<file path="config.mk">
export PLATFORM = ihp-sg13g2
export DESIGN_NAME = grid_scan
export DESIGN_NICKNAME = d
export VERILOG_FILES = /design/src/rtl/grid_scan.sv
export SDC_FILE = /design/constraint.sdc
export NUM_CORES = 1
export LEC_CHECK = 0
export BUFFER_PORTS_ARGS = -buffer_cell sg13g2_buf_2
export CAP_MARGIN = 25
export CORE_MARGIN = 20
export CORE_UTILIZATION = 59
export CTS_CLUSTER_SIZE = 6
export DETAILED_ROUTE_END_ITERATION = 6
export GPL_TIMING_DRIVEN = 0
export PLACE_DENSITY = 0.89
export SYNTH_ARGS = -nofsm -noshare
export SYNTH_HDL_FRONTEND = slang
export SYNTH_SLANG_ARGS = --single-unit
</file>
<file path="constraint.sdc">
create_clock -name clk -period 1.9 [get_ports clk]
set_input_delay 0.095 -clock clk [delete_from_list [all_inputs] [get_ports clk]]
set_output_delay 0.095 -clock clk [all_outputs]
set_load 0.1 [all_outputs]
</file>
<file path="src/rtl/grid_scan.sv">
// grid_scan: row-scanned LED grid driver feeding a chain of two 16-bit shift
// registers (column data first, then active-low row select).
//
// Each row goes through five phases:
//   present the row index, capture the 32-bit word, shift it out serially,
//   pulse the storage latch, then display it for DWELL cycles.
// The previous row stays lit while the next row is loaded and shifted.
//
// Parameters
//   CLK_DIV  clk cycles per sclk half-period (1..255)
//   DWELL    clk cycles each row is displayed (1..65535)
//
// Ports
//   clk          system clock, rising edge
//   reset_n      synchronous active-low reset
//   enable       scan run request; only sampled at the end of DISPLAY
//   grid_col     lit-column pattern for grid_row (bit 15 = leftmost)
//   grid_row     current row index 0..15 (upper bits 0)
//   sclk         shift-register serial clock
//   sdata        shift-register serial data, MSB first
//   rclk         shift-register storage latch
//   oe_n         display output enable, active-low
//   frame_start  one-cycle pulse when row 0 is captured
//   brightness   (only with GRID_SCAN_BRIGHTNESS_EN) 4-bit duty, sampled at
//                capture; row lit for (DWELL*brightness)/15 cycles
//
// Optional feature macro: GRID_SCAN_BRIGHTNESS_EN
//
// state   | meaning
// IDLE    | display off, waiting for enable
// LOAD    | grid_row driven, one cycle for grid_col to settle
// CAPTURE | build the 32-bit shift word
// SHIFT   | 32 bits out on sclk/sdata, previous row still shown
// LATCH   | rclk high for CLK_DIV cycles, display blanked
// DISPLAY | row lit for DWELL cycles, then next row

module grid_scan #(
   parameter int CLK_DIV = 2,
   parameter int DWELL   = 2000
) (
   input  logic        clk,
   input  logic        reset_n,
   input  logic        enable,
   input  logic [15:0] grid_col,
`ifdef GRID_SCAN_BRIGHTNESS_EN
   input  logic [3:0]  brightness,
`endif
   output logic [15:0] grid_row,
   output logic        sclk,
   output logic        sdata,
   output logic        rclk,
   output logic        oe_n,
   output logic        frame_start
);

   localparam logic [15:0] DIV_M1   = 16'(CLK_DIV - 1);
   localparam logic [15:0] DWELL_W  = 16'(DWELL);
   localparam logic [15:0] DWELL_M1 = 16'(DWELL - 1);

   typedef enum logic [2:0] {
      IDLE,
      LOAD,
      CAPTURE,
      SHIFT,
      LATCH,
      DISPLAY
   } state_t;

   state_t      state, state_nxt;
   logic [3:0]  row;
   logic [31:0] word;
   logic [15:0] tmr;      // down-counter shared by SHIFT phases, LATCH and DISPLAY
   logic [5:0]  hp;       // sclk half-periods remaining, odd = low phase
   logic        oe_last;  // oe_n seen on the last DISPLAY cycle
   logic        tc;
   logic        disp_oe_n;

`ifdef GRID_SCAN_BRIGHTNESS_EN
   logic [19:0] on_left;
   logic [19:0] on_load;

   assign on_load   = (20'(DWELL_W) * 20'(brightness)) / 20'd15;
   assign disp_oe_n = (on_left == 20'd0);
`else
   assign disp_oe_n = 1'b0;
`endif

   assign tc          = (tmr == 16'd0);
   assign grid_row    = {12'h000, row};
   assign sdata       = word[31];
   assign sclk        = (state == SHIFT) && !hp[0];
   assign rclk        = (state == LATCH);
   assign frame_start = (state == CAPTURE) && (row == 4'd0);

   always_ff @(posedge clk) begin
      if (!reset_n) begin
         state   <= IDLE;
         row     <= 4'd0;
         word    <= 32'd0;
         tmr     <= 16'd0;
         hp      <= 6'd0;
         oe_last <= 1'b1;
`ifdef GRID_SCAN_BRIGHTNESS_EN
         on_left <= 20'd0;
`endif
      end else begin
         state <= state_nxt;
         case (state)
            IDLE: begin
               oe_last <= 1'b1;
            end
            CAPTURE: begin
               word <= {grid_col, ~(16'h8000 >> row)};
               tmr  <= DIV_M1;
               hp   <= 6'd63;
`ifdef GRID_SCAN_BRIGHTNESS_EN
               on_left <= on_load;
`endif
            end
            SHIFT: begin
               if (tc) begin
                  tmr <= DIV_M1;
                  hp  <= hp - 6'd1;
                  // advance data as sclk falls so it is stable through the next high phase
                  if (!hp[0]) word <= {word[30:0], 1'b0};
               end else begin
                  tmr <= tmr - 16'd1;
               end
            end
            LATCH: begin
               if (tc) tmr <= DWELL_M1;
               else    tmr <= tmr - 16'd1;
            end
            DISPLAY: begin
               oe_last <= oe_n;
`ifdef GRID_SCAN_BRIGHTNESS_EN
               if (on_left != 20'd0) on_left <= on_left - 20'd1;
`endif
               if (tc) row <= row + 4'd1;
               else    tmr <= tmr - 16'd1;
            end
            default: ;
         endcase
      end
   end

   always_comb begin
      state_nxt = state;
      oe_n      = 1'b1;
      case (state)
         IDLE: begin
            if (enable) state_nxt = LOAD;
         end
         LOAD: begin
            oe_n      = oe_last;
            state_nxt = CAPTURE;
         end
         CAPTURE: begin
            oe_n      = oe_last;
            state_nxt = SHIFT;
         end
         SHIFT: begin
            oe_n = oe_last;
            if (tc && hp == 6'd0) state_nxt = LATCH;
         end
         LATCH: begin
            if (tc) state_nxt = DISPLAY;
         end
         DISPLAY: begin
            oe_n = disp_oe_n;
            if (tc) state_nxt = enable ? LOAD : IDLE;
         end
         default: state_nxt = IDLE;
      endcase
   end

endmodule

</file>
==> impl_metrics.yaml, run 1 <==
global_routing:
  grt_first_pass_wirelength_mm: 22.1
  grt_pass1_vias: 3573
  gr-total-overflow: 0
  grt.total_usage_pct: 8.97
  grt_antenna_before_repair: 0
  grt_max_degree: 17
logic_synthesis:
  synth_area_per_cell_um2: 15.4
  synth_common_cells: "62 x dfrbpq_1, 57 x o21ai_1, 50 x nand2_1, 42 x buf_1, 36 x nand4_1"
  yosysTopAreaCellShare_pct: 44.7
  ys_seq_elements: 62
  yosysWarningCount: 1
  synth.most_common_cell: "dfrbpq_1"
  synth_top_area_cell: "dfrbpq_1"
  ys_seq_area_share_pct: 44.7
  synthFlopType: "dfrbpq_1"
  ys_types: 33
  synthCells: 442
  synth.area.top_cells: "dfrbpq_1 45%, mux2_1 7.7%, o21ai_1 7.6%, nand4_1 5.8%, nand2_1 5.3%"
  synth.cell_area_mm2: 0.00679
drt:
  dr_wl_metal3_mm: 6.00
  drc: 0
  first_iter_violations: 363
  wl_metal2_mm: 6.77
  ant_nets: 0
  vias: 3666
  viasPerCell: 6.17
  drt_wl_total_mm: 13.7
  detail_route.first_pass.iterations: 5
  route.metal4.wl_um: 983
  avgRoutedWirePerCell_um: 23.1
power_and_ir_drop:
  power-per-cell-area_mw_per_mm2: 484
  leakagePower_nw: 219
  p_total_mw: 3.98
  peakVddDrop_v: 0.00851
floorplan:
  io_pins: 40
  core_region_area_mm2: 0.0109
  initial_core_util_pct: 62.1
  num_tap_cells: 0
  fp-row-count: 27
  die_h_um: 147
  die_x_um: 147
  die-area_mm2: 0.0217
clock_network:
  clock_path_buffers: 2
  cts_inserted_buffers: 17
  cts_tree: "built"
  cts-hold-fix-buffers: 0
  cts.htree.levels: 4
  clock-sinks: 62
  clk_pin_slew_worst_paths_ns: 0.03
  ctsRootBufferMaster: "buf_4"
  clk_latency_ns: 0.33
timing:
  fin_ws_ns: 0.146
  maxSlewViolCount: 0
  fanout_violations: 1
  finalSetupTns_ns: 0
  rsz0062_at_grt: "false"
  fmax_ghz: 0.570
  setup_viol: 0
  finClkSkew_ns: 0.00444
  min_period_over_period_pct: 92.3
  tightestPinTransition_ns: 0.300
  hold_viol_final: 0
  timing.final.crit_period_ns: 1.75
  maxSlewHeadroom_pct: 88.0
worst_setup_path:
  setup.worst_path.class: "reg -> reg"
  end_kind: "register"
  r2r_setup_slack_ns: 0.15
  r2r_end: "word[15]$_SDFFE_PN0P_"
  reg2reg_depth: 9
  required_ns: 2.10
  reg2reg_from: "tmr[12]$_SDFFE_PN0P_"
  crit_arrival_ns: 1.96
  crit_fanout: 8
  cp-start-kind: "register"
final_layout:
  n_antenna_cell: 0
  drive_gt1_share_pct: 10.3
  multiInputGateArea_mm2: 0.00312
  final_nets: 613
  regArea_mm2: 0.00304
  area_growth_pct: 21.0
  fillers: 492
  layout.cells.non_filler: 594
  finalCoreUtilization_pct: 75.2
place:
  place_ws_ns: 0.0791
  dp_hpwl_mm: 10.6
  routabilityCongestion: 0.512
  portBuffers: 26
  dp.cells: 572
hold_path:
  hold_depth: 4
  holdPathEnd: "word[27]$_SDFFE_PN0P_"
  min_from: "grid_col[11]"
  min_path_type: "in -> reg"
outcome:
  outcome: "finished with violations"
  violations: "fanout limit"
run:
  max_cap_violations: 0
[worst max-delay path, stage by stage, from the launching register on]
cell and delay, ns:
dfrbpq_1 0.21, nor4_1 0.28, nand4_1 0.23, o21ai_1 0.16
buf_2 0.17, and2_1 0.13, buf_8 0.09, buf_8 0.07
buf_1 0.18, o21ai_1 0.11
[layer usage]
| metal | share of wire, % | GRT usage (%) |
|---|---|---|
| Metal2 | 49 | 23.4 |
| Metal3 | 44 | 13.5 |
| Metal4 | 7.1 | 0.321 |
| Metal5 | 0 | 0 |
[sequential cells by signal, indices dropped and copies added, names as in the netlist]
name     flops
row          4
oe_last      1
word        32
state        3
tmr         16
hp           6
[per-stage QoR]
| step | instance area, um^2 | hold WS (ns) |
|---|---|---|
| 4_1_cts | 8180 | 0.0427 |
| 3_3_place_gp | 7550 | 0.262 |
| 6_report | 8220 | 0.0556 |
| 5_1_grt | 8220 | 0.0301 |
| 2_1_floorplan | 7310 | 0.248 |
| 3_5_place_dp | 7780 | 0.276 |
[logic make-up (layout without fill, tap and decap cells)]
logic type             after synthesis  count (layout)  share of synthesized area (%)
AND/OR/NAND/NOR                    187             187                           24.9
buffers and inverters               72             152                           9.33
other                                2              74                          0.214
flip-flops                          62              62                           44.7
AO/OA/AOI/OAI                       86              86                           12.2
multiplexers                        29              29                           7.75
XOR/XNOR                             4               4                          0.855
[cell type report]
type | instances | area share, %
clock buffers | 17 | 4.77
plain buffers | 56 | 6.58
flip-flops and latches | 62 | 37.0
inverters | 16 | 1.13
multi-input cells | 306 | 37.9
tie cells | 74 | 6.54
clock inverters | 2 | 0.132
repair buffers | 61 | 5.98
[cells in the final DEF, fill, tap and decap left out, drive strengths merged, types with 12 or more instances in the layout]
master | synthesis | final
nor3 | 20 | 20
buf | 56 | 134
nor2 | 30 | 30
dfrbpq | 62 | 62
a21oi | 16 | 16
tiehi | 1 | 62
o21ai | 57 | 57
inv | 16 | 18
tielo | 1 | 12
nand4 | 36 | 36
mux2 | 29 | 29
nand2 | 50 | 50
[worst max-delay path by stage]
stage                              start                     to  slack [ns]  cells after the start
floorplan            row[3]$_SDFFE_PN0P_            frame_start        0.04                      4
global placement     tmr[0]$_SDFFE_PN0P_   tmr[12]$_SDFFE_PN0P_        0.33                      7
detailed placement   tmr[0]$_SDFFE_PN0P_  word[18]$_SDFFE_PN0P_        0.08                     10
CTS                  tmr[0]$_SDFFE_PN0P_  word[20]$_SDFFE_PN0P_        0.05                     10
global route        tmr[12]$_SDFFE_PN0P_  word[10]$_SDFFE_PN0P_        0.04                      9
finish              tmr[12]$_SDFFE_PN0P_  word[15]$_SDFFE_PN0P_        0.15                      9
[what timing repair did]
item	in CTS	in global routing
setup endpoints to repair	0	26
gates resized for setup	0	1
setup buffers	0	3
[report_power, final]
part	internal (mW)	switching, mW	total [mW]
clock	0.636	0.371	1.01
sequential	1.97	0.0579	2.03
combinational	0.361	0.580	0.941
total	2.97	1.01	3.98
No activity file was read; power rests on OpenSTA's default activity.
==> run 2: changes to the inputs <==
--- a/config.mk
+++ b/config.mk
@@ -5,6 +5,7 @@
 export SDC_FILE = /design/constraint.sdc
 export NUM_CORES = 1
 export LEC_CHECK = 0
+export ABC_CLOCK_PERIOD_IN_PS = 1800
 export BUFFER_PORTS_ARGS = -buffer_cell sg13g2_buf_2
 export CAP_MARGIN = 25
 export CORE_MARGIN = 20
@@ -13,6 +14,7 @@
 export DETAILED_ROUTE_END_ITERATION = 6
 export GPL_TIMING_DRIVEN = 0
 export PLACE_DENSITY = 0.89
+export SLEW_MARGIN = 20
 export SYNTH_ARGS = -nofsm -noshare
 export SYNTH_HDL_FRONTEND = slang
 export SYNTH_SLANG_ARGS = --single-unit
==> constraint.sdc (replaced) <==
create_clock -name clk -period 1.8 [get_ports clk]
set_input_delay 0.09 -clock clk [delete_from_list [all_inputs] [get_ports clk]]
set_output_delay 0.09 -clock clk [all_outputs]
set_load 0.1 [all_outputs]
==> run 2 against run 1 <==
Compared with the run above: the run still ends with fanout limit unresolved; cell count did not move; die area is the same; final area up 0.22%; maximum frequency rose by 3.7%; largest power group unchanged; largest cell class unchanged; count of clock-buffer cells in the layout is the same; clock skew grew 0.0026 ns; clock power up 5%.
==> impl_metrics.yaml, run 2 (same netlist as run 1, synthesis figures left out) <==
outcome:
  outcome: "finished with violations"
  violations: "fanout limit"
clock_network:
  clk_pin_slew_worst_paths_ns: 0.03
  cts_tree: "built"
  cts_inserted_buffers: 17
  cts-hold-fix-buffers: 0
  ctsRootBufferMaster: "buf_4"
  clk_latency_ns: 0.33
  clock_path_buffers: 2
  clock-sinks: 62
  cts.htree.levels: 4
worst_setup_path:
  path_depth: 10
  worst_path_most_repeated_cell: "buf_1"
  reg2reg_depth: 10
  slowest_delay_ns: 0.27
  required_ns: 2.01
  crit_chain: "buf_1 -> buf_1 -> nand2b_1 -> buf_1 -> a21o_1 -> buf_1 -> buf_1 -> nor2_1 -> nand3b_1 -> nand3_1"
  slowest_stage: "nor2_1"
  crit_buf_inv: 5
  crit_fanout: 8
  crit_arrival_ns: 1.90
  crit_family: "buffers and inverters"
  end_kind: "register"
  setup.worst_path.class: "reg -> reg"
  cp-start-kind: "register"
drt:
  viasPerCell: 6.08
  drt_wl_total_mm: 14.2
  ant_nets: 0
  vias: 3609
  first_iter_violations: 262
  detail_route.first_pass.iterations: 4
  drc: 0
  avgRoutedWirePerCell_um: 23.8
floorplan:
  die_x_um: 147
  num_tap_cells: 0
  core_region_area_mm2: 0.0109
  initial_core_util_pct: 62.1
  fp-row-count: 27
  die-area_mm2: 0.0217
  io_pins: 40
  die_h_um: 147
final_layout:
  final_nets: 613
  n_antenna_cell: 0
  drive_gt1_share_pct: 10.6
  reg.largest.list: "word (32), tmr (16), hp (6)"
  mostFrequentLayoutCells: "76 x buf_1, 62 x dfrbpq_1, 62 x tiehi"
  largest_register_ffs: 32
  regMostFlops: "word"
  final_common_cell: "buf_1"
  area_growth_pct: 21.3
  finalCoreUtilization_pct: 75.4
power_and_ir_drop:
  p_total_mw: 4.21
  leakagePower_nw: 217
  p_int_mw: 3.14
  p_comb_share_pct: 23.8
  power-per-cell-area_mw_per_mm2: 511
  p_sw_share_pct: 25.5
  switching_power_mw: 1.07
  clkPwrFrac_pct: 25.2
  p_seq_share_pct: 51.0
  peakVddDrop_v: 0.00467
hold_path:
  min_path_type: "in -> reg"
  hold_depth: 4
global_routing:
  grt_first_pass_wirelength_mm: 21.9
  gr-total-overflow: 0
  grt_antenna_before_repair: 0
  grt.total_usage_pct: 8.94
  grt_max_degree: 17
  grt_pass1_vias: 3532
timing:
  fanout_violations: 1
  fin_ws_ns: 0.110
  tightestPinTransition_ns: 0.276
  maxSlewHeadroom_pct: 89.0
  maxSlewViolCount: 0
  hold_viol_final: 0
  min_period_over_period_pct: 93.9
  fmax_ghz: 0.592
  finClkSkew_ns: 0.00702
  timing.final.crit_period_ns: 1.69
  setup_viol: 0
place:
  dp_hpwl_mm: 10.6
  portBuffers: 26
  place_ws_ns: 0.0437
  routabilityCongestion: 0.510
run:
  max_cap_violations: 0
## run 2: worst reg2reg max path, stage delays in order (launching register included)
cell	delay [ns]
dfrbpq_1	0.17
buf_1	0.07
buf_1	0.15
nand2b_1	0.08
buf_1	0.15
a21o_1	0.16
buf_1	0.10
buf_1	0.17
nor2_1	0.27
nand3b_1	0.16
nand3_1	0.08
## run 2: what timing repair did
item / in CTS / in global routing
setup buffers: 3 / 0
setup endpoints to repair: 8 / 26
gates cloned: 0 / 0
pin swaps: 1 / 0
gates resized for setup: 0 / 3
## run 2: layer usage
layer   GRT usage, %  up-vias  wire, um
Metal5             0        -        31
Metal4         0.492        5      1070
Metal3          12.7      180      5700
Metal2          24.1     1610      7360
Metal1             -     1814         -
## run 2: worst paths after layout
path         slack (ns)                     to                   from
max                0.11   tmr[14]$_SDFFE_PN0P_  state[2]$_SDFFE_PN0P_
min                0.05  word[29]$_SDFFE_PN0P_           grid_col[13]
max reg2reg        0.11   tmr[14]$_SDFFE_PN0P_  state[2]$_SDFFE_PN0P_
min reg2reg        0.29   word[7]$_SDFFE_PN0P_   word[7]$_SDFFE_PN0P_
## run 2: cell type report
cell class,instances,area (um^2)
fillers,488,2690
flip-flops and latches,62,3040
plain buffers,56,541
clock buffers,17,392
inverters,16,92.5
clock inverters,2,10.9
multi-input cells,306,3130
tie cells,74,537
repair buffers,61,492
## run 2: per-stage QoR
step,setup TNS (ns),cells,area [um^2],hold slack (ns)
after floorplan,0,514,7320,0.248
after detailed placement,0,572,7790,0.269
final,0,594,8240,0.0478
after global routing,-0.00435,594,8240,0.0295
after CTS,0,594,8210,0.0299
after global placement,0,540,7560,0.262
## run 2: power by group through the flow
stage | clock network (mW) | registers, mW | logic, mW
after floorplan | 0 | 2.15 | 0.716
after global placement | 0 | 2.15 | 0.864
after detailed placement | 0 | 2.16 | 0.948
after CTS | 1.08 | 2.14 | 0.972
after global routing | 1.13 | 2.15 | 1.08
final | 1.06 | 2.15 | 1.00
